This design was run with a modified .lib file in place of the original IHP SG13G2 PDK's. Gate delays, capacitances and power were changed (see the excerpt below), so these are not the results of the original IHP SG13G2. The PDK's .lef, .gds and wire RC files are unchanged.

## config.mk

```make
export PLATFORM = ihp-sg13g2
export DESIGN_NAME = pipe_hazard_ctrl
export DESIGN_NICKNAME = d
export VERILOG_FILES = /design/src/rtl/pipe_hazard_ctrl.sv
export SDC_FILE = /design/constraint.sdc
export NUM_CORES = 1
export LEC_CHECK = 0
export ABC_AREA = 1
export ABC_CLOCK_PERIOD_IN_PS = 3510
export BUFFER_PORTS_ARGS = -buffer_cell sg13g2_buf_2
export CAP_MARGIN = 20
export CORE_MARGIN = 35
export CORE_UTILIZATION = 43
export DETAILED_ROUTE_END_ITERATION = 12
export LIB_FILES = /design/modified/sg13g2_stdcell_typ_1p20V_25C.lib
export PLACE_DENSITY = 0.79
export SYNTH_ARGS = -nofsm -noshare
export SYNTH_HDL_FRONTEND = slang
export SYNTH_SLANG_ARGS = --single-unit
```

## constraint.sdc

```tcl
create_clock -name clk -period 3.51 [get_ports clk]
set_input_delay 0.702 -clock clk [delete_from_list [all_inputs] [get_ports clk]]
set_output_delay 0.702 -clock clk [all_outputs]
set_load 0.02 [all_outputs]
```

## src/rtl/pipe_hazard_ctrl.sv

```systemverilog
// Stall/flush sequencer for the 5-stage core: load-use, branch flush, MEM wait with timeout, debug halt.
// Pipeline controls are Mealy outputs of the registered state and the current hazard inputs.
module pipe_hazard_ctrl #(
    parameter int MEM_TIMEOUT = 16,
    parameter int CNT_WIDTH   = 16
) (
    input  logic                 clk,
    input  logic                 rst_n,
    input  logic [4:0]           q2_rs1,
    input  logic [4:0]           q2_rs2,
    input  logic                 q2_uses_rs1,
    input  logic                 q2_uses_rs2,
    input  logic [4:0]           q3_rd,
    input  logic                 q3_mem_read,
    input  logic                 q3_branch_taken,
    input  logic                 q4_mem_req,
    input  logic                 q4_mem_ack,
    input  logic                 halt_req,
    output logic                 pc_en,
    output logic                 q1q2_en,
    output logic                 q1q2_flush,
    output logic                 q2q3_en,
    output logic                 q2q3_flush,
    output logic                 q3q4_en,
    output logic                 q4q5_en,
    output logic                 q4q5_bubble,
    output logic                 halted,
    output logic                 mem_timeout,
    output logic [CNT_WIDTH-1:0] stall_cycles
);

    localparam int WW = $clog2(MEM_TIMEOUT);
    localparam logic [WW-1:0] WAIT_LAST = WW'(MEM_TIMEOUT - 1);

    typedef enum logic [1:0] {
        RUN      = 2'd0,
        MEM_WAIT = 2'd1,
        DRAIN    = 2'd2,
        HALTED   = 2'd3
    } state_t;

    state_t        state;
    logic [WW-1:0] wait_cnt;
    logic [1:0]    drain_cnt;
    logic          ret_drain;
    logic          halt_pend;

    logic mem_stall;
    logic load_use;
    logic halt_want;
    logic wait_last;
    logic enter_drain;
    logic stall_inc;

    assign mem_stall = q4_mem_req & ~q4_mem_ack;
    assign load_use  = q3_mem_read && (q3_rd != 5'd0) &&
                       ((q2_uses_rs1 && (q2_rs1 == q3_rd)) ||
                        (q2_uses_rs2 && (q2_rs2 == q3_rd)));
    // A halt request seen while another event had priority is remembered
    // so a short debug pulse is not lost behind a long MEM wait.
    assign halt_want   = halt_req | halt_pend;
    assign wait_last   = (wait_cnt == WAIT_LAST);
    assign enter_drain = (state == RUN) && !mem_stall && !q3_branch_taken &&
                         !load_use && halt_want;

    always_comb begin
        pc_en       = 1'b1;
        q1q2_en     = 1'b1;
        q1q2_flush  = 1'b0;
        q2q3_en     = 1'b1;
        q2q3_flush  = 1'b0;
        q3q4_en     = 1'b1;
        q4q5_en     = 1'b1;
        q4q5_bubble = 1'b0;
        halted      = 1'b0;
        stall_inc   = 1'b0;
        case (state)
            RUN: begin
                if (mem_stall) begin
                    pc_en       = 1'b0;
                    q1q2_en     = 1'b0;
                    q2q3_en     = 1'b0;
                    q3q4_en     = 1'b0;
                    q4q5_bubble = 1'b1;
                    stall_inc   = 1'b1;
                end else if (q3_branch_taken) begin
                    q1q2_flush = 1'b1;
                    q2q3_flush = 1'b1;
                end else if (load_use) begin
                    pc_en      = 1'b0;
                    q1q2_en    = 1'b0;
                    q2q3_flush = 1'b1;
                    stall_inc  = 1'b1;
                end else if (halt_want) begin
                    pc_en      = 1'b0;
                    q1q2_en    = 1'b0;
                    q2q3_flush = 1'b1;
                end
            end
            MEM_WAIT: begin
                if (q4_mem_ack || wait_last) begin
                    // Release (or abandon); while draining, keep fetch frozen.
                    if (ret_drain) begin
                        pc_en      = 1'b0;
                        q1q2_en    = 1'b0;
                        q2q3_flush = 1'b1;
                    end
                    q4q5_bubble = ~q4_mem_ack;
                end else begin
                    pc_en       = 1'b0;
                    q1q2_en     = 1'b0;
                    q2q3_en     = 1'b0;
                    q3q4_en     = 1'b0;
                    q4q5_bubble = 1'b1;
                    stall_inc   = 1'b1;
                end
            end
            DRAIN: begin
                if (mem_stall) begin
                    pc_en       = 1'b0;
                    q1q2_en     = 1'b0;
                    q2q3_en     = 1'b0;
                    q3q4_en     = 1'b0;
                    q4q5_bubble = 1'b1;
                    stall_inc   = 1'b1;
                end else begin
                    pc_en      = 1'b0;
                    q1q2_en    = 1'b0;
                    q2q3_flush = 1'b1;
                end
            end
            HALTED: begin
                pc_en   = 1'b0;
                q1q2_en = 1'b0;
                q2q3_en = 1'b0;
                q3q4_en = 1'b0;
                q4q5_en = 1'b0;
                halted  = 1'b1;
            end
            default: ;
        endcase
    end

    always_ff @(posedge clk or negedge rst_n) begin
        if (!rst_n) begin
            state        <= RUN;
            wait_cnt     <= '0;
            drain_cnt    <= 2'd0;
            ret_drain    <= 1'b0;
            halt_pend    <= 1'b0;
            mem_timeout  <= 1'b0;
            stall_cycles <= '0;
        end else begin
            case (state)
                RUN: begin
                    halt_pend <= halt_want & ~enter_drain;
                    if (mem_stall) begin
                        state     <= MEM_WAIT;
                        wait_cnt  <= WW'(1);
                        ret_drain <= 1'b0;
                    end else if (enter_drain) begin
                        // The entry cycle is drain cycle 0.
                        state     <= DRAIN;
                        drain_cnt <= 2'd1;
                    end
                end
                MEM_WAIT: begin
                    halt_pend <= ret_drain ? 1'b0 : (halt_pend | halt_req);
                    if (q4_mem_ack || wait_last) begin
                        state    <= ret_drain ? DRAIN : RUN;
                        wait_cnt <= '0;
                        if (!q4_mem_ack) begin
                            mem_timeout <= 1'b1;
                        end
                    end else begin
                        wait_cnt <= wait_cnt + WW'(1);
                    end
                end
                DRAIN: begin
                    halt_pend <= 1'b0;
                    if (mem_stall) begin
                        state     <= MEM_WAIT;
                        wait_cnt  <= WW'(1);
                        ret_drain <= 1'b1;
                    end else if (drain_cnt == 2'd2) begin
                        state     <= HALTED;
                        drain_cnt <= 2'd0;
                    end else begin
                        drain_cnt <= drain_cnt + 2'd1;
                    end
                end
                HALTED: begin
                    halt_pend <= 1'b0;
                    ret_drain <= 1'b0;
                    if (!halt_req) begin
                        state <= RUN;
                    end
                end
                default: state <= RUN;
            endcase
            if (stall_inc && (stall_cycles != {CNT_WIDTH{1'b1}})) begin
                stall_cycles <= stall_cycles + CNT_WIDTH'(1);
            end
        end
    end

endmodule

```

## ihp-sg13g2_excerpts/config.mk

```make
# Excerpt of ihp-sg13g2/config.mk
# A value set with ?= is a default, which the design's own settings replace.
export DONT_USE_CELLS += \
sg13g2_lgcp_1 \
sg13g2_sighold \
sg13g2_slgcp_1 \
sg13g2_dfrbp_2
export IO_PLACER_V ?= Metal2
export IO_PLACER_H ?= Metal3
export MIN_ROUTING_LAYER    ?= Metal2
export MAX_ROUTING_LAYER    ?= Metal5
```

## ihp-sg13g2_excerpts/tech.lef

```lef
# Excerpt of ihp-sg13g2/lef/sg13g2_tech.lef
LAYER Metal1
  TYPE ROUTING ;
  DIRECTION HORIZONTAL ;
  PITCH 0.42 ;
  WIDTH 0.16 ;
END Metal1
LAYER Metal2
  TYPE ROUTING ;
  DIRECTION VERTICAL ;
  PITCH 0.48 ;
  WIDTH 0.20 ;
END Metal2
LAYER Metal3
  TYPE ROUTING ;
  DIRECTION HORIZONTAL ;
  PITCH 0.42 ;
  WIDTH 0.20 ;
END Metal3
LAYER Metal4
  TYPE ROUTING ;
  DIRECTION VERTICAL ;
  PITCH 0.48 ;
  WIDTH 0.20 ;
END Metal4
LAYER Metal5
  TYPE ROUTING ;
  DIRECTION HORIZONTAL ;
  PITCH 0.42 ;
  WIDTH 0.20 ;
END Metal5
# Excerpt of ihp-sg13g2/lef/sg13g2_stdcell.lef
SITE CoreSite
  CLASS CORE ;
  SIZE 0.48 BY 3.78 ;
END CoreSite
```

## ihp-sg13g2_excerpts/setRC.tcl

```tcl
# Excerpt of ihp-sg13g2/setRC.tcl
# Resistance in kohm and capacitance in pF, per um of wire. Final timing uses extracted values instead.
set_layer_rc -layer Metal2 -resistance 2.53519E-03 -capacitance 1.69121E-04
set_layer_rc -layer Metal3 -resistance 1.54329E-03 -capacitance 1.82832E-04
set_layer_rc -layer Metal4 -resistance 6.31424E-04 -capacitance 1.66454E-04
set_layer_rc -layer Metal5 -resistance 6.84051E-04 -capacitance 8.57431E-05
set_wire_rc -signal -resistance 2.07259E-03 -capacitance 1.73072E-04
set_wire_rc -clock -resistance 2.48603E-03 -capacitance 1.44812E-04
```

## ihp-sg13g2_excerpts/modified/cells.lib

```liberty
/* Modified .lib (not the original IHP SG13G2 values) */
/* Excerpt of the modified library that the flow read. Cells: for some kinds of gate, the type with
   the most total area after synthesis of the first run. It also covers part of the worst setup path
   after synthesis of the first run. Delay tables are given for some arcs of that path, cut to the
   rows and columns near its slews and loads. The other tables are samples, cut to their first index
   points. Everything else is left out. */
/* /design/modified/sg13g2_stdcell_typ_1p20V_25C.lib (modified) */
library (sg13g2_stdcell_typ_1p20V_25C) {
  delay_model : table_lookup;
  capacitive_load_unit (1,pf);
  leakage_power_unit : "1pW";
  time_unit : "1ns";
  voltage_unit : "1V";
  nom_voltage : 1.2;
  power_lut_template (POWER_7x7ds1) {
    variable_1 : input_transition_time;
    variable_2 : total_output_net_capacitance;
  }
  lu_table_template (TIMING_DELAY_7x7ds1) {
    variable_1 : input_net_transition;
    variable_2 : total_output_net_capacitance;
  }
  power_lut_template (passive_POWER_7x1ds1) {
    variable_1 : input_transition_time;
  }
  cell (sg13g2_a21oi_1) {
    area : 9.072;
    cell_leakage_power : 120.201;
    pin (Y) {
      direction : "output";
      function : "!((A1*A2)+B1)";
      max_capacitance : 0.3;
      timing () {
        related_pin : "A1";
        timing_sense : negative_unate;
        timing_type : combinational;
        cell_rise (TIMING_DELAY_7x7ds1) {
          index_1 ("0.0186, 0.0966");
          index_2 ("0.001, 0.0234");
          values ( \
            "0.055354, 0.21087", \
            "0.0857244, 0.249171" \
          );
        }
      }
    }
    pin (A1) {
      direction : "input";
      capacitance : 0.0022303;
      rise_capacitance : 0.00220958;
      fall_capacitance : 0.00225102;
    }
    pin (A2) {
      direction : "input";
      capacitance : 0.00225662;
      rise_capacitance : 0.00229091;
      fall_capacitance : 0.00222234;
    }
    pin (B1) {
      direction : "input";
      capacitance : 0.00212993;
      rise_capacitance : 0.00218211;
      fall_capacitance : 0.00207776;
    }
  }
  cell (sg13g2_and3_1) {
    area : 12.7008;
    cell_leakage_power : 208.26;
    pin (X) {
      direction : "output";
      function : "(A*B*C)";
      max_capacitance : 0.3;
      timing () {
        related_pin : "A";
        timing_sense : positive_unate;
        timing_type : combinational;
        cell_rise (TIMING_DELAY_7x7ds1) {
          index_1 ("0.0186, 0.0966, 0.174");
          index_2 ("0.001, 0.0234, 0.039");
          values ( \
            "0.0881024, 0.162198, 0.205282", \
            "0.119266, 0.193862, 0.237228", \
            "0.141952, 0.218052, 0.261439" \
          );
        }
      }
    }
    pin (A) {
      direction : "input";
      capacitance : 0.00268786;
      rise_capacitance : 0.00268032;
      fall_capacitance : 0.0026954;
    }
    pin (B) {
      direction : "input";
      capacitance : 0.00266527;
      rise_capacitance : 0.00270992;
      fall_capacitance : 0.00262063;
    }
    pin (C) {
      direction : "input";
      capacitance : 0.00267383;
      rise_capacitance : 0.00273121;
      fall_capacitance : 0.00261645;
    }
  }
  cell (sg13g2_buf_1) {
    area : 7.2576;
    pin (X) {
      direction : "output";
      function : "A";
      max_capacitance : 0.3;
      timing () {
        related_pin : "A";
        timing_sense : positive_unate;
        timing_type : combinational;
        cell_fall (TIMING_DELAY_7x7ds1) {
          index_1 ("0.0966, 0.174, 0.3294");
          index_2 ("0.001, 0.0234, 0.039");
          values ( \
            "0.1154, 0.191884, 0.239065", \
            "0.142318, 0.220676, 0.268005", \
            "0.179179, 0.262695, 0.309895" \
          );
        }
      }
    }
    pin (A) {
      direction : "input";
      capacitance : 0.00228602;
      rise_capacitance : 0.00231566;
      fall_capacitance : 0.00225639;
    }
  }
  cell (sg13g2_buf_4) {
    area : 14.5152;
    cell_leakage_power : 327.233;
    pin (X) {
      direction : "output";
      function : "A";
      max_capacitance : 1.2;
    }
    pin (A) {
      direction : "input";
      capacitance : 0.00373917;
      rise_capacitance : 0.00389779;
      fall_capacitance : 0.00358056;
    }
  }
  cell (sg13g2_dfrbpq_1) {
    area : 48.9888;
    cell_leakage_power : 689.197;
    pin (Q) {
      direction : "output";
      function : "IQ";
      max_capacitance : 0.3;
      timing () {
        related_pin : "CLK";
        timing_sense : non_unate;
        timing_type : rising_edge;
        cell_rise (TIMING_DELAY_7x7ds1) {
          index_1 ("0.0186, 0.0966");
          index_2 ("0.001, 0.0234, 0.039");
          values ( \
            "0.118797, 0.168383, 0.201303", \
            "0.147351, 0.197374, 0.230382" \
          );
        }
      }
    }
    pin (CLK) {
      direction : "input";
      capacitance : 0.00290816;
      rise_capacitance : 0.00311782;
      fall_capacitance : 0.00266357;
      internal_power () {
        rise_power (passive_POWER_7x1ds1) {
          index_1 ("0.0186, 0.0966");
          values ( \
            "0.0145818, 0.0140719" \
          );
        }
      }
    }
    pin (D) {
      direction : "input";
      capacitance : 0.0014906;
      rise_capacitance : 0.00148001;
      fall_capacitance : 0.00150121;
    }
    pin (RESET_B) {
      direction : "input";
      capacitance : 0.00534099;
      rise_capacitance : 0.00535142;
      fall_capacitance : 0.0053323;
    }
    ff (IQ,IQN) {
      clear : "RESET_B'";
      clocked_on : "CLK";
      next_state : "D";
    }
  }
  cell (sg13g2_inv_1) {
    area : 5.4432;
    cell_leakage_power : 47.2524;
    pin (Y) {
      direction : "output";
      function : "!(A)";
      max_capacitance : 0.3;
      timing () {
        related_pin : "A";
        timing_sense : negative_unate;
        timing_type : combinational;
        cell_fall (TIMING_DELAY_7x7ds1) {
          index_1 ("0.0186, 0.0966, 0.174");
          index_2 ("0.001, 0.0234");
          values ( \
            "0.0186908, 0.0678193", \
            "0.0373031, 0.110779", \
            "0.0473824, 0.142781" \
          );
        }
      }
    }
    pin (A) {
      direction : "input";
      capacitance : 0.00301082;
      rise_capacitance : 0.00306516;
      fall_capacitance : 0.0029565;
    }
  }
  cell (sg13g2_nand2_1) {
    area : 7.2576;
    cell_leakage_power : 94.2449;
    pin (Y) {
      direction : "output";
      function : "!(A*B)";
      max_capacitance : 0.3;
      timing () {
        related_pin : "A";
        timing_sense : negative_unate;
        timing_type : combinational;
        cell_rise (TIMING_DELAY_7x7ds1) {
          index_1 ("0.0186, 0.0966");
          index_2 ("0.001, 0.0234");
          values ( \
            "0.0170385, 0.0651452", \
            "0.0327792, 0.0971347" \
          );
        }
      }
      internal_power () {
        related_pin : "B";
        rise_power (POWER_7x7ds1) {
          index_1 ("0.0186, 0.0966, 0.174");
          index_2 ("0.001, 0.0234");
          values ( \
            "0.00245523, 0.00264093", \
            "0.00226322, 0.00246959", \
            "0.00240965, 0.00239197" \
          );
        }
      }
    }
    pin (A) {
      direction : "input";
      capacitance : 0.00277049;
      rise_capacitance : 0.00281053;
      fall_capacitance : 0.00273045;
    }
    pin (B) {
      direction : "input";
      capacitance : 0.002859;
      rise_capacitance : 0.00297219;
      fall_capacitance : 0.00274579;
    }
  }
  cell (sg13g2_nor2_1) {
    area : 7.2576;
    cell_leakage_power : 126.044;
    pin (Y) {
      direction : "output";
      function : "!(A+B)";
      max_capacitance : 0.3;
      timing () {
        related_pin : "A";
        timing_sense : negative_unate;
        timing_type : combinational;
        cell_rise (TIMING_DELAY_7x7ds1) {
          index_1 ("0.0186, 0.0966, 0.174");
          index_2 ("0.001, 0.0234, 0.039");
          values ( \
            "0.0331388, 0.136604, 0.20753", \
            "0.0518324, 0.161192, 0.232356", \
            "0.0619897, 0.182645, 0.254717" \
          );
        }
      }
      internal_power () {
        related_pin : "B";
        rise_power (POWER_7x7ds1) {
          index_1 ("0.0186, 0.0966, 0.174");
          index_2 ("0.001, 0.0234, 0.039");
          values ( \
            "0.00300584, 0.00356805, 0.00357143", \
            "0.00289359, 0.00322721, 0.00327501", \
            "0.00310094, 0.00319745, 0.00322307" \
          );
        }
      }
    }
    pin (A) {
      direction : "input";
      capacitance : 0.00276702;
      rise_capacitance : 0.00274108;
      fall_capacitance : 0.00279295;
    }
    pin (B) {
      direction : "input";
      capacitance : 0.00265634;
      rise_capacitance : 0.00272342;
      fall_capacitance : 0.00258926;
    }
  }
  cell (sg13g2_o21ai_1) {
    area : 9.072;
    cell_leakage_power : 120.308;
    pin (Y) {
      direction : "output";
      function : "!((A1+A2)*B1)";
      max_capacitance : 0.3;
      timing () {
        related_pin : "A1";
        timing_sense : negative_unate;
        timing_type : combinational;
        cell_rise (TIMING_DELAY_7x7ds1) {
          index_1 ("0.0186, 0.0966");
          index_2 ("0.001, 0.0234");
          values ( \
            "0.0688467, 0.230336", \
            "0.0982087, 0.263713" \
          );
        }
      }
    }
    pin (A1) {
      direction : "input";
      capacitance : 0.00313554;
      rise_capacitance : 0.00322169;
      fall_capacitance : 0.0030494;
    }
    pin (A2) {
      direction : "input";
      capacitance : 0.00310676;
      rise_capacitance : 0.00328061;
      fall_capacitance : 0.0029329;
    }
    pin (B1) {
      direction : "input";
      capacitance : 0.00298496;
      rise_capacitance : 0.00306865;
      fall_capacitance : 0.00290127;
    }
  }
  cell (sg13g2_xnor2_1) {
    area : 14.5152;
    cell_leakage_power : 163.604;
    pin (Y) {
      direction : "output";
      function : "!(A^B)";
      max_capacitance : 0.3;
      timing () {
        related_pin : "A";
        timing_sense : non_unate;
        timing_type : combinational;
        cell_rise (TIMING_DELAY_7x7ds1) {
          index_1 ("0.0186, 0.0966, 0.174");
          index_2 ("0.001, 0.0234, 0.039");
          values ( \
            "0.0647314, 0.221834, 0.328853", \
            "0.097506, 0.260114, 0.367566", \
            "0.117866, 0.293177, 0.401557" \
          );
        }
      }
    }
    pin (A) {
      direction : "input";
      capacitance : 0.00455365;
      rise_capacitance : 0.00458053;
      fall_capacitance : 0.00452677;
    }
    pin (B) {
      direction : "input";
      capacitance : 0.00412153;
      rise_capacitance : 0.00413878;
      fall_capacitance : 0.00410428;
    }
  }
}
```

# results with the modified .lib
=== Word level (Yosys, flattened, before mapping) ===
Cells that the tools add are included.

* Multiplexer cells: 51
* Bitwise gates (word level): 5
* Reduce and logical (&&, ||, !) cells: 26
* Divide/modulo/power cells: 0
* Magnitude comparators: 0
* Multiply operators: 0
* Equality and inequality tests: 18
* Add/sub/neg operators: 3
* Shift operators: 0

{| class="wikitable"
|+ Operator list
! kind !! count
|-
| $mux 1 || 28
|-
| $mux 2 || 11
|-
| $pmux 1 s3 || 6
|-
| $add 16x1->16 const B || 1
|-
| $ne 16x16->1 const B || 1
|-
| $ne 2x2->1 const B || 7
|-
| $eq 5x5->1 || 2
|-
| $logic_and 1x1->1 || 9
|-
| $mux 4 || 2
|-
| $pmux 2 s4 || 1
|-
| $pmux 4 s2 || 1
|-
| $reduce_and 4->1 || 2
|-
| $eq 2x2->1 const B || 3
|-
| $ne 3x3->1 const B || 2
|-
| $reduce_and 3->1 || 2
|-
| $reduce_bool 5->1 || 1
|-
| $add 4x1->4 const B || 1
|-
| $eq 4x4->1 const B || 1
|-
| $pmux 2 s2 || 1
|-
| $reduce_bool 2->1 || 2
|-
| $reduce_or 2->1 || 2
|-
| $logic_not 1->1 || 3
|-
| $reduce_bool 3->1 || 1
|-
| $add 2x1->2 const B || 1
|-
| other kinds (9) || 12
|}

* ROM bits: 0
* Latch bits: 0
* Input port bits: 24
* Bits in registers: 27
* RAM bits: 0
* Memories kept: 0
* Output and inout port bits: 26

=== Longest topological paths before layout ===
Gate-level depths: netlist of the first run.

* Word-level depth: 10
* Depth in mapped cells: 12
* Depth with buffers taken out: 12

=== Worst setup path before layout of the first run ===
No wires, ideal clock.

* Path kind: input-to-output
* From: in q3_rd[3]
* To: out q1q2_en
* Stages: 10
* Slack: 1481 ps
* Path buffers: 1
* Data arrival time: 1327 ps
* Cell sequence: inv_1 -> nand2_1 -> nand2_1 -> nor2_1 -> nand3_1 -> nand2_1 -> nand2_1 -> nand3_1 -> nand3_1 -> buf_1

* Word-level cells in the longest chain between the ends: 8

{| class="wikitable"
|+ Ends and longest elaborated chain
! element !! RTL line !! source
|-
| from (decl) || 13 || <nowiki>input logic [4:0] q3_rd,</nowiki>
|-
| $eq 5x5->1, on equally long branches || 57, 58 ||
|-
| $logic_and 1x1->1, on equally long branches || 57, 58 ||
|-
| $logic_or 1x1->1 || 57 || <nowiki>((q2_uses_rs1 && (q2_rs1 == q3_rd)) ||</nowiki>
|-
| $logic_and 1x1->1 (*) || 56 || <nowiki>assign load_use = q3_mem_read && (q3_rd != 5'd0) &&</nowiki>
|-
| $mux 1 (*) (3 in a row) || -- ||
|-
| $pmux 1 s3 (*) || -- ||
|-
| to (decl) || 20 || <nowiki>output logic q1q2_en,</nowiki>
|}

Mark *: on every way between the ends. The rest lies on a longest branch, timed or not.

=== Worst setup path in the final report of the first run ===
* From: in q3_rd[1]
* To: out q2q3_flush

* Word-level cells in the longest chain between the ends: 8

{| class="wikitable"
|+ Ends and longest elaborated chain
! element !! RTL line !! source
|-
| $eq 5x5->1, on equally long branches || 57, 58 ||
|-
| $logic_and 1x1->1, on equally long branches || 57, 58 ||
|-
| $logic_or 1x1->1 || 57 ||
|-
| $logic_and 1x1->1 (*) || 56 ||
|-
| $mux 1 (*) || 89 || <nowiki>end else if (load_use) begin</nowiki>
|-
| $mux 1 (*) || 86 || <nowiki>end else if (q3_branch_taken) begin</nowiki>
|-
| $mux 1 (*) || 79 || <nowiki>if (mem_stall) begin</nowiki>
|-
| $pmux 1 s3 (*) || 77 || <nowiki>case (state)</nowiki>
|-
| to (decl) || 23 || <nowiki>output logic q2q3_flush,</nowiki>
|}

Marked as above.

=== The excerpt's cells in the synthesized netlist of the first run ===
{| class="wikitable"
|+ Cells by type
! cell !! count !! total area (µm²)
|-
| dfrbpq_1 || 27 || 1322.7
|-
| nand2_1 || 63 || 457.2
|-
| nor2_1 || 29 || 210.5
|-
| inv_1 || 35 || 190.5
|-
| xnor2_1 || 5 || 72.6
|-
| o21ai_1 || 7 || 63.5
|-
| a21oi_1 || 5 || 45.4
|-
| buf_4 || 2 || 29.0
|-
| buf_1 || 2 || 14.5
|-
| and3_1 || 1 || 12.7
|-
| other types (16) || 77 || 778.3
|-
| all cells || 253 || 3196.9
|}

=== Worst setup path after synthesis of the first run, arc by arc ===
No wires, ideal clock.

* Path kind: input-to-output
* Input arrival: 0.7020 ns

{| class="wikitable"
|+ Arc by arc
! cell !! timing arc !! edges !! input transition (ns) !! load capacitance (pF) !! cell delay (ns) !! output arrival (ns)
|-
| inv_1 || A to Y || rise to fall || 0.0000 || 0.0080 || 0.0279 || 0.7299
|-
| nand2_1 || A to Y || fall to rise || 0.0257 || 0.0030 || 0.0228 || 0.7527
|-
| nand2_1 || B to Y || rise to fall || 0.0177 || 0.0028 || 0.0317 || 0.7844
|-
| nor2_1 || A to Y || fall to rise || 0.0214 || 0.0030 || 0.0430 || 0.8274
|-
| nand3_1 || B to Y || rise to fall || 0.0346 || 0.0028 || 0.0520 || 0.8794
|-
| nand2_1 || B to Y || fall to rise || 0.0411 || 0.0056 || 0.0360 || 0.9154
|-
| nand2_1 || A to Y || rise to fall || 0.0302 || 0.0082 || 0.0484 || 0.9638
|-
| nand3_1 || A to Y || fall to rise || 0.0483 || 0.0028 || 0.0303 || 0.9941
|-
| nand3_1 || A to Y || rise to fall || 0.0244 || 0.0223 || 0.1320 || 1.1261
|-
| buf_1 || A to X || fall to fall || 0.1518 || 0.0200 || 0.2006 || 1.3267
|}

* Data arrival time: 1.3267 ns
* Required time: 2.8080 ns
* Slack: 1.4813 ns

# results with the modified .lib
==> results of run 1 <==
worst max path at each step:
stage / endpoint / slack (ns) / depth (start not counted)
after floorplan: q1q2_en / 1.48 / 10
after global placement: q2q3_flush / 1.43 / 8
after detailed placement: q2q3_flush / 1.41 / 8
after CTS: q2q3_flush / 1.41 / 8
after global routing: q2q3_flush / 1.32 / 8
final: q2q3_flush / 1.41 / 8
per-stage QoR:
step                      std cells  power [uW]  utilization, %  setup slack, ns
final                           310        1200            51.8             1.41
after detailed placement        304        1090            50.7             1.41
after global placement          304        1080            50.7             1.43
after global routing            310        1260            51.8             1.32
after CTS                       310        1210            51.8             1.41
after floorplan                 253         966               -             1.48
flip-flops by register name, summed over array words and instances, names as in the netlist:
name and flops:
ret_drain 1, mem_timeout 1, state 2, wait_cnt 4, stall_cycles 16, halt_pend 1, drain_cnt 2
cell type report:
class / instances / area, sq um
fillers: 449 / 3440
multi-input cells: 185 / 1610
flip-flops and latches: 27 / 1320
repair buffers: 57 / 503
inverters: 35 / 191
clock buffers: 5 / 72.6
clock inverters: 1 / 5.44
where the power goes:
part	switching [uW]	total, uW	internal [uW]
clock network	65.7	126	59.9
registers	39.9	716	676
logic	209	357	148
kinds of logic (layout without fill, tap and decap cells):
group | count (synthesis) | after routing | share of synthesized area [%]
xor+xnor | 7 | 7 | 3.18
buf+inv | 41 | 98 | 8.34
flops | 27 | 27 | 41.4
simple gates | 161 | 161 | 41.8
compound gates | 17 | 17 | 5.27
routing by layer:
metal	share of wire [%]	global-route usage [%]
Metal2	64	11.7
Metal3	35	5.22
Metal4	1.5	0
Metal5	0	0
worst reg2reg max path: stages, from the launching register on:
cell,delay [ns]
dfrbpq_1,0.18
inv_1,0.06
nor3_2,0.12
nand4_1,0.15
nor2b_2,0.08
nand4_1,0.17
nor3_2,0.15
nand3_1,0.24
nand2_2,0.11
buf_1,0.23
nand2_1,0.07
nand2_1,0.03
cell usage in the layout, fill, tap and decap left out, drive strengths merged:
cell type | netlist | routed
a21oi | 5 | 5
nor3 | 7 | 7
nand3b | 1 | 1
nand2b | 14 | 14
dfrbpq | 27 | 27
nand3 | 26 | 26
nand4 | 5 | 5
a21o | 1 | 1
xor2 | 2 | 2
nor2b | 10 | 10
nor2 | 29 | 29
nor4 | 2 | 2
a22oi | 3 | 3
and3 | 1 | 1
nand2 | 66 | 66
buf | 6 | 62
inv | 35 | 36
o21ai | 7 | 7
a221oi | 1 | 1
xnor2 | 5 | 5
==> run_results.csv, run 1 <==
group,metric,value,unit
floorplan,die-area,24400,sq um
detailed_routing,dr.pass1.iters,4,
power_and_ir_drop,cellPowerDensity,324,nW/um^2
logic_synthesis,syn-cell-area,3200,sq um
setup_path,crit_chain,"buf_2 > nor4_1 > a21oi_1 > nand2_1 > nand3_1 > nand2_1 > nand3_1 > buf_2",
timing,max_freq,0.477,GHz
setup_path,ff2ff_setup_slack,1.85,ns
setup_path,critical_path_class,"in -> out",
power_and_ir_drop,p_leak,0.280,uW
logic_synthesis,synth_top_cell_by_area,"dfrbpq_1",
detailed_routing,drt_iter0_markers,99,
setup_path,startpoint_type,"input port",
timing,worst_pin_slew,0.324,ns
detailed_routing,drt_drc_violations_left,0,
timing,period_share,59.7,%
clock_tree,cts_buffers,5,
timing,clock_skew,0.00438,ns
clock_tree,cts_tree,"built",
power_and_ir_drop,ir_drop,2010,uV
global_routing,grt_max_degree,9,
setup_path,cp_data_required_time,2.81,ns
global_routing,overflow,0,
logic_synthesis,yosysMostFrequentCell,"nand2_1",
logic_synthesis,synth_nets,277,
setup_path,slowest_delay,0.14,ns
logic_synthesis,synthTopCellsByArea,"dfrbpq_1, nand2_1, nand3_1, nor2_1, inv_1",
setup_path,timing.critical_path.from,"q3_rd[1]",
setup_path,cpMaxStageDelayCell,"nor4_1",
floorplan,die_h,156,microns
setup_path,reg2reg_depth,11,
floorplan,core,7150,sq um
logic_synthesis,postSynthAreaPerCell,12.6,sq um
timing,hold_viol,0,
logic_synthesis,ys_seq_elements,27,
logic_synthesis,yosysWarnings,1,
logic_synthesis,ys_dominant_reg_cell,"dfrbpq_1",
logic_synthesis,synth_top_area_share,41.4,%
floorplan,die-width,156,microns
placed_design,portBuffers,49,
global_routing,grt_pass1_vias,1773,
detailed_routing,wire_per_inst,23.3,microns
detailed_routing,via_per_inst,5.50,
placed_design,hpwl,6020,microns
clock_tree,cts_setup_buffers,0,
setup_path,cp_data_arrival_time,1.39,ns
detailed_routing,wl_metal4,107,microns
timing,hold_ws,0.228,ns
setup_path,r2r-start,"stall_cycles[2]$_DFFE_PN0P_",
placed_design,place_congestion,0.492,
floorplan,start_util,44.7,%
worst_hold_path,hold_path.startpoint,"mem_timeout$_DFFE_PN0P_",
clock_tree,cts-resized-gates,0,
clock_tree,cts_hold_buffers,0,
detailed_routing,wl_metal3,2520,microns
floorplan,rows,22,
worst_hold_path,hold_path.class,"reg -> reg",
timing,rsz0062_at_grt,"no",
setup_path,r2r_end,"stall_cycles[5]$_DFFE_PN0P_",
detailed_routing,ant_nets,0,
timing,drv_fanout,0,
clock_tree,clk_latency,0.27,ns
finish,syn2layout_area_growth,15.8,%
global_routing,grt_pass1_wl,11200,microns
placed_design,dpl-instance-area,3620,sq um
timing,fin_tns_setup,0,ns
detailed_routing,vias,1705,
detailed_routing,wl_metal2,4580,microns
run,cap_violations,0,
finish,drive_gt1_share,19.4,%
global_routing,antenna_found_initial,0,
timing,period_needed,2.10,ns
clock_tree,htreeDepth,2,
global_routing,grt_util_all_layers,4.05,%
logic_synthesis,seq_area_frac_synth,41.4,%
outcome,status,"finished, final reports clean",
finish,fin_area,3700,sq um
timing,setup_viol,0,
finish,fin_nets,335,
timing,relSlewSlack,87.1,%
setup_path,endpoint_kind,"output pin",
floorplan,well_tap_count,0,
logic_synthesis,synth_cell_type_count,26,
logic_synthesis,synthesis.instances,253,
setup_path,crit_buf_inv,2,
finish,antennaDiodeCount,0,
clock_tree,clock-sinks,27,
clock_tree,clk_pin_slew,0.06,ns
clock_tree,clockRootBuffer,"buf_4",
setup_path,critPathTopFamily,"simple AND/OR/NAND/NOR gates",
floorplan,ios,50,
clock_tree,cts.path.max_buffers,2,
setup_path,worstPathMaxFanout,5,
timing,finalMaxSlewViolations,0,
worst_hold_path,hold_depth,1,
detailed_routing,routed_wl,7220,microns
logic_synthesis,yosys-top-cells-count,"nand2_1, inv_1, nor2_1",
worst_hold_path,worst_hold_path.endpoint,"mem_timeout$_DFFE_PN0P_",
Note: power is estimated with default switching activity, not from simulation.
==> inputs of run 2 (changes only) <==
==> config.mk (replaced) <==
export PLATFORM = ihp-sg13g2
export DESIGN_NAME = pipe_hazard_ctrl
export DESIGN_NICKNAME = d
export VERILOG_FILES = /design/src/rtl/pipe_hazard_ctrl.sv
export SDC_FILE = /design/constraint.sdc
export NUM_CORES = 1
export LEC_CHECK = 0
export ABC_AREA = 0
export ABC_CLOCK_PERIOD_IN_PS = 1800
export BUFFER_PORTS_ARGS = -buffer_cell sg13g2_buf_2
export CAP_MARGIN = 20
export CORE_MARGIN = 35
export CORE_UTILIZATION = 43
export DETAILED_ROUTE_END_ITERATION = 12
export LIB_FILES = /design/modified/sg13g2_stdcell_typ_1p20V_25C.lib
export PLACE_DENSITY = 0.83
export SYNTH_ARGS = -nofsm -noshare
export SYNTH_HDL_FRONTEND = slang
export SYNTH_SLANG_ARGS = --single-unit
==> constraint.sdc (replaced) <==
create_clock -name clk -period 1.8 [get_ports clk]
set_input_delay 0.36 -clock clk [delete_from_list [all_inputs] [get_ports clk]]
set_output_delay 0.36 -clock clk [all_outputs]
set_load 0.02 [all_outputs]
# results with the modified .lib
==> run 2 against run 1 <==
Net effect: wire length is 14% lower; count of clock-buffer cells in the layout stayed put; global-route usage is 0.29 points lower; worst setup slack worse by 1.3 ns; sequential power is 100% higher; register-to-register slack worse by 1.4 ns; cell count is 24% lower.
==> run_results.csv, run 2 <==
group,metric,value,unit
finish,drive_gt1_share,23.4,%
global_routing,grt_max_degree,9,
logic_synthesis,postSynthAreaPerCell,16.0,sq um
global_routing,grt_pass1_wl,9350,microns
clock_tree,clk_pin_slew,0.06,ns
finish,multiInputGateArea,1380,sq um
finish,regMostFlops,"stall_cycles",
clock_tree,cts_hold_buffers,0,
clock_tree,cts_buffers,5,
logic_synthesis,synth_top_cell_by_area,"dfrbpq_1",
clock_tree,cts-resized-gates,0,
finish,fin_nets,260,
detailed_routing,dr.pass1.iters,4,
setup_path,crit_buf_inv,2,
logic_synthesis,synthTopCellsByArea,"dfrbpq_1, xnor2_1, o21ai_1, nand2_1, xor2_1",
timing,rsz0062_at_grt,"no",
detailed_routing,via_per_inst,5.71,
timing,max_freq,0.607,GHz
global_routing,antenna_found_initial,0,
finish,fin_area,3350,sq um
clock_tree,cts.path.max_buffers,2,
setup_path,worstPathMaxFanout,3,
detailed_routing,routed_wl,6240,microns
floorplan,rows,20,
logic_synthesis,ys_dominant_reg_cell,"dfrbpq_1",
detailed_routing,wl_metal2,3450,microns
detailed_routing,top_layer_used,"Metal4",
timing,period_needed,1.65,ns
floorplan,well_tap_count,0,
detailed_routing,wire_per_inst,26.5,microns
floorplan,core,6100,sq um
detailed_routing,vias,1342,
setup_path,critical_path_class,"in -> out",
finish,finish.utilization,54.9,%
clock_tree,clk_latency,0.27,ns
floorplan,ios,50,
logic_synthesis,ys_seq_elements,27,
setup_path,cp_data_required_time,1.44,ns
timing,relSlewSlack,86.6,%
setup_path,cp_common_cell,"buf_2",
setup_path,cpMaxStageDelayCell,"buf_2",
logic_synthesis,synth_top_area_share,47.0,%
outcome,status,"finished, final reports clean",
logic_synthesis,synthesis.instances,176,
finish,largest_reg_flops,16,
floorplan,die-width,151,microns
setup_path,endpoint_kind,"output pin",
detailed_routing,wl_metal4,183,microns
finish,final-seq-area,1320,sq um
clock_tree,clock-sinks,27,
logic_synthesis,seq_area_frac_synth,47.0,%
detailed_routing,drt_drc_violations_left,0,
setup_path,r2r-start,"stall_cycles[2]$_DFFE_PN0P_",
setup_path,critPathTopFamily,"simple AND/OR/NAND/NOR gates",
clock_tree,cts_tree,"built",
timing,drv_fanout,0,
placed_design,hpwl,5350,microns
finish,final_common_cell,"buf_2",
worst_hold_path,hold_path.class,"reg -> reg",
setup_path,slowest_delay,0.16,ns
worst_hold_path,hold_path.startpoint,"stall_cycles[15]$_DFFE_PN0P_",
power_and_ir_drop,p_leak,0.228,uW
placed_design,place_congestion,0.507,
global_routing,overflow,0,
timing,finalMaxSlewViolations,0,
logic_synthesis,yosysMostFrequentCell,"dfrbpq_1",
logic_synthesis,syn-cell-area,2820,sq um
floorplan,die-area,22800,sq um
setup_path,startpoint_type,"input port",
logic_synthesis,yosys-top-cells-count,"dfrbpq_1, o21ai_1, nand2_1",
timing,fin_tns_setup,0,ns
finish,fin_cells,235,
setup_path,cp_data_arrival_time,1.29,ns
setup_path,crit_chain,"buf_2 > xor2_1 > nor4_1 > a22oi_1 > or2_1 > a21oi_1 > o21ai_1 > buf_2",
logic_synthesis,synth_cell_type_count,27,
finish,num-fill-cells,360,
logic_synthesis,synth_nets,200,
timing,clock_skew,0.00447,ns
power_and_ir_drop,cellPowerDensity,679,nW/um^2
clock_tree,htreeDepth,2,
global_routing,grt_pass1_vias,1382,
finish,antennaDiodeCount,0,
placed_design,portBuffers,49,
detailed_routing,wl_metal3,2600,microns
placed_design,dpl-instance-area,3260,sq um
power_and_ir_drop,ir_drop,8810,uV
setup_path,timing.critical_path.from,"q3_rd[0]",
placed_design,dp.cells,228,
finish,syn2layout_area_growth,18.9,%
timing,period_share,91.6,%
timing,setup_viol,0,
timing,hold_viol,0,
logic_synthesis,yosysWarnings,1,
detailed_routing,drt_iter0_markers,77,
finish,largest_registers,"stall_cycles x16, wait_cnt x4",
detailed_routing,ant_nets,0,
floorplan,die_h,151,microns
global_routing,grt_util_all_layers,3.75,%
timing,worst_pin_slew,0.335,ns
finish,most-common-layout-cells,"buf_2, dfrbpq_1, o21ai_1",
run,cap_violations,0,
clock_tree,clockRootBuffer,"buf_4",
floorplan,start_util,46.2,%
run 2: area by class of cell:
type	instances	share of cell area [%]
flip-flops and latches	27	39.5
multi-input cells	134	41.2
clock buffers	5	2.17
repair buffers	60	15.7
inverters	8	1.30
clock inverters	1	0.163
run 2: worst paths after layout:
kind | endpoint | slack, ns | depth (start not counted)
max | q1q2_en | 0.15 | 8
min | stall_cycles[15]$_DFFE_PN0P_ | 0.24 | 2
max reg2reg | stall_cycles[13]$_DFFE_PN0P_ | 0.48 | 6
min reg2reg | stall_cycles[15]$_DFFE_PN0P_ | 0.24 | 2
max in group asynchronous | wait_cnt[3]$_DFFE_PN0P_ | 1.07 | 2
min in group asynchronous | stall_cycles[7]$_DFFE_PN0P_ | 0.33 | 1
run 2: per-layer routing:
metal | track usage [%] | vias to the layer above
Metal1 | - | 745
Metal2 | 9.66 | 578
Metal3 | 5.77 | 19
Metal4 | 0 | 0
Metal5 | 0 | -
run 2: kinds of logic after synthesis:
family	Yosys count	share of synthesized area [%]
flip-flops	27	47.0
buffers and inverters	15	4.06
XOR/XNOR	24	12.4
AND/OR/NAND/NOR	77	25.4
AO/OA/AOI/OAI	33	11.2
run 2: report_power, final:
part	internal [uW]	total [uW]	switching (uW)
Clock	117	239	122
Sequential	1330	1430	100
Combinational	272	600	328
Total	1720	2270	550
run 2: worst min-delay path, delay by kind of cell, from the launching register on:
family                 cells  cell delay, ns
DFF                        1            0.15
buffers and inverters      1            0.04
and+or+nand+nor            1            0.03
run 2: through the flow:
step                total power, uW  setup slack (ns)  hold slack [ns]
detailed placement             2070             0.122            0.232
finish                         2270             0.152            0.243
global route                   2380           0.00201            0.255
floorplan                      1850             0.133            0.226
CTS                            2290             0.136            0.246
global placement               2050             0.164            0.227
run 2: what timing repair did:
item	4_1_cts	5_1_grt
hold endpoints to repair	0	0
setup endpoints to repair	0	2
setup buffers	0	1
==> inputs of run 3 (changes only) <==
--- a/config.mk
+++ b/config.mk
@@ -10,10 +10,10 @@
 export BUFFER_PORTS_ARGS = -buffer_cell sg13g2_buf_2
 export CAP_MARGIN = 20
 export CORE_MARGIN = 35
-export CORE_UTILIZATION = 43
+export CORE_UTILIZATION = 35
 export DETAILED_ROUTE_END_ITERATION = 12
 export LIB_FILES = /design/modified/sg13g2_stdcell_typ_1p20V_25C.lib
-export PLACE_DENSITY = 0.83
+export PLACE_DENSITY = 0.72
 export SYNTH_ARGS = -nofsm -noshare
 export SYNTH_HDL_FRONTEND = slang
 export SYNTH_SLANG_ARGS = --single-unit
# results with the modified .lib
==> run 3 against run 2 <==
Net effect: global-route usage is 0.40 points lower; register-to-register slack is essentially flat; clock power down 2%; worst setup slack got worse by 0.017 ns; maximum frequency shrank 1.0%; critical path depth stayed put; critical path type unchanged.
==> run_results.csv, run 3 (synthesis gave the netlist of run 2 again) <==
group,metric,value,unit
outcome,status,"finished, final reports clean",
finish,regMostFlops,"stall_cycles",
run,cap_violations,0,
global_routing,overflow,0,
floorplan,core,7420,sq um
clock_tree,cts_hold_buffers,0,
floorplan,die_h,160,microns
timing,period_share,92.5,%
power_and_ir_drop,p_leak,0.331,uW
clock_tree,clockRootBuffer,"buf_4",
detailed_routing,via_per_inst,5.74,
finish,antennaDiodeCount,0,
clock_tree,clock-sinks,27,
clock_tree,cts_tree,"built",
floorplan,start_util,37.9,%
setup_path,r2r-start,"stall_cycles[0]$_DFFE_PN0P_",
timing,rsz0062_at_grt,"no",
finish,drive_gt1_share,23.2,%
placed_design,place_congestion,0.506,
clock_tree,clk_latency,0.27,ns
detailed_routing,wl_metal3,2530,microns
finish,most-common-layout-cells,"buf_2, dfrbpq_1, o21ai_1",
worst_hold_path,hold_path.class,"reg -> reg",
placed_design,pre_cts_ws,0.126,ns
detailed_routing,drt_drc_violations_left,0,
timing,setup_viol,0,
finish,final_common_cell,"buf_2",
detailed_routing,routed_wl,6290,microns
timing,clock_skew,0.00595,ns
finish,num-fill-cells,463,
setup_path,cp_data_arrival_time,1.31,ns
setup_path,reg2reg_depth,6,
setup_path,crit_path_end,"q2q3_flush",
finish,multiInputGateArea,1380,sq um
floorplan,ios,50,
setup_path,timing.critical_path.from,"q3_rd[0]",
timing,layout_setup_ws,0.135,ns
detailed_routing,wire_per_inst,26.5,microns
timing,relSlewSlack,86.5,%
global_routing,grt_max_degree,9,
detailed_routing,ant_nets,0,
finish,syn2layout_area_growth,19.4,%
clock_tree,clk_pin_slew,0.06,ns
timing,finalMaxSlewViolations,0,
setup_path,critical_path_class,"in -> out",
finish,fin_cells,237,
setup_path,ff2ff_setup_slack,0.47,ns
finish,final-seq-area,1320,sq um
timing,hold_viol,0,
setup_path,r2r_end,"stall_cycles[13]$_DFFE_PN0P_",
floorplan,rows,22,
setup_path,cp_data_required_time,1.44,ns
timing,fin_tns_setup,0,ns
clock_tree,cts.path.max_buffers,2,
timing,drv_fanout,0,
placed_design,hpwl,5460,microns
detailed_routing,vias,1360,
finish,largest_registers,"stall_cycles x16, wait_cnt x4",
clock_tree,htreeDepth,2,
setup_path,startpoint_type,"input port",
placed_design,portBuffers,49,
finish,fin_area,3360,sq um
timing,worst_pin_slew,0.340,ns
power_and_ir_drop,ir_drop,6170,uV
power_and_ir_drop,cellPowerDensity,676,nW/um^2
global_routing,grt_util_all_layers,3.35,%
floorplan,well_tap_count,0,
clock_tree,cts_buffers,5,
detailed_routing,wl_metal4,112,microns
timing,period_needed,1.67,ns
placed_design,dpl-instance-area,3280,sq um
finish,finish.utilization,45.3,%
finish,fin_nets,262,
global_routing,grt_pass1_vias,1452,
timing,max_freq,0.600,GHz
clock_tree,cts_setup_buffers,0,
placed_design,dp.cells,231,
detailed_routing,drt_iter0_markers,69,
finish,largest_reg_flops,16,
setup_path,worstPathMaxFanout,3,
setup_path,endpoint_kind,"output pin",
detailed_routing,wl_metal2,3640,microns
floorplan,die-width,160,microns
detailed_routing,dr.pass1.iters,4,
floorplan,die-area,25500,sq um
global_routing,antenna_found_initial,0,
global_routing,grt_pass1_wl,9660,microns
run 3: changes by cell type in the layout (fill, tap and decap cells not counted), sizes merged:
cell  before  now
buf       65   67
run 3: final cells by class:
cell class / instances / share of cell area [%]
Timing Repair Buffer: 62 / 16.0
Sequential cell: 27 / 39.3
Inverter: 8 / 1.30
Clock buffer: 5 / 2.16
Multi-Input combinational cell: 134 / 41.0
Clock inverter: 1 / 0.162
run 3: timing repair:
item | in CTS | in global routing
setup endpoints to repair | 0 | 1
hold endpoints to repair | 0 | 0
resized for setup | 0 | 0
run 3: where the power goes:
| group | internal, uW | switching [uW] | total (uW) |
|---|---|---|---|
| combinational | 276 | 335 | 610 |
| sequential | 1330 | 94.4 | 1430 |
| clock | 117 | 118 | 235 |
| total | 1730 | 548 | 2270 |
run 3: routing by layer:
metal | vias to the layer above | GRT usage [%] | share of wire, %
Metal5 | - | 0 | 0.24
Metal2 | 589 | 8.59 | 58
Metal4 | 2 | 0 | 1.8
Metal3 | 21 | 5.18 | 40
Metal1 | 748 | - | -
run 3: through the flow:
stage               total power (uW)  hold WS, ns
floorplan                       1850        0.226
global placement                2060        0.234
detailed placement              2070        0.237
CTS                             2300        0.249
global route                    2390        0.269
finish                          2270        0.246
run 3: critical path, cell delays in order:
cell	delay, ns
buf_2	0.09
xor2_1	0.13
nor4_1	0.12
a22oi_1	0.12
or2_1	0.14
and3_1	0.08
o21ai_1	0.09
buf_2	0.17
run 3: worst min path at each step:
stage	from	slack, ns	cells past startpoint	to
floorplan	wait_cnt[3]$_DFFE_PN0P_	0.23	1	wait_cnt[3]$_DFFE_PN0P_
CTS	stall_cycles[10]$_DFFE_PN0P_	0.25	1	stall_cycles[10]$_DFFE_PN0P_
global placement	stall_cycles[14]$_DFFE_PN0P_	0.23	2	stall_cycles[15]$_DFFE_PN0P_
global route	stall_cycles[10]$_DFFE_PN0P_	0.27	1	stall_cycles[10]$_DFFE_PN0P_
finish	stall_cycles[10]$_DFFE_PN0P_	0.25	1	stall_cycles[10]$_DFFE_PN0P_
detailed placement	stall_cycles[10]$_DFFE_PN0P_	0.24	1	stall_cycles[10]$_DFFE_PN0P_
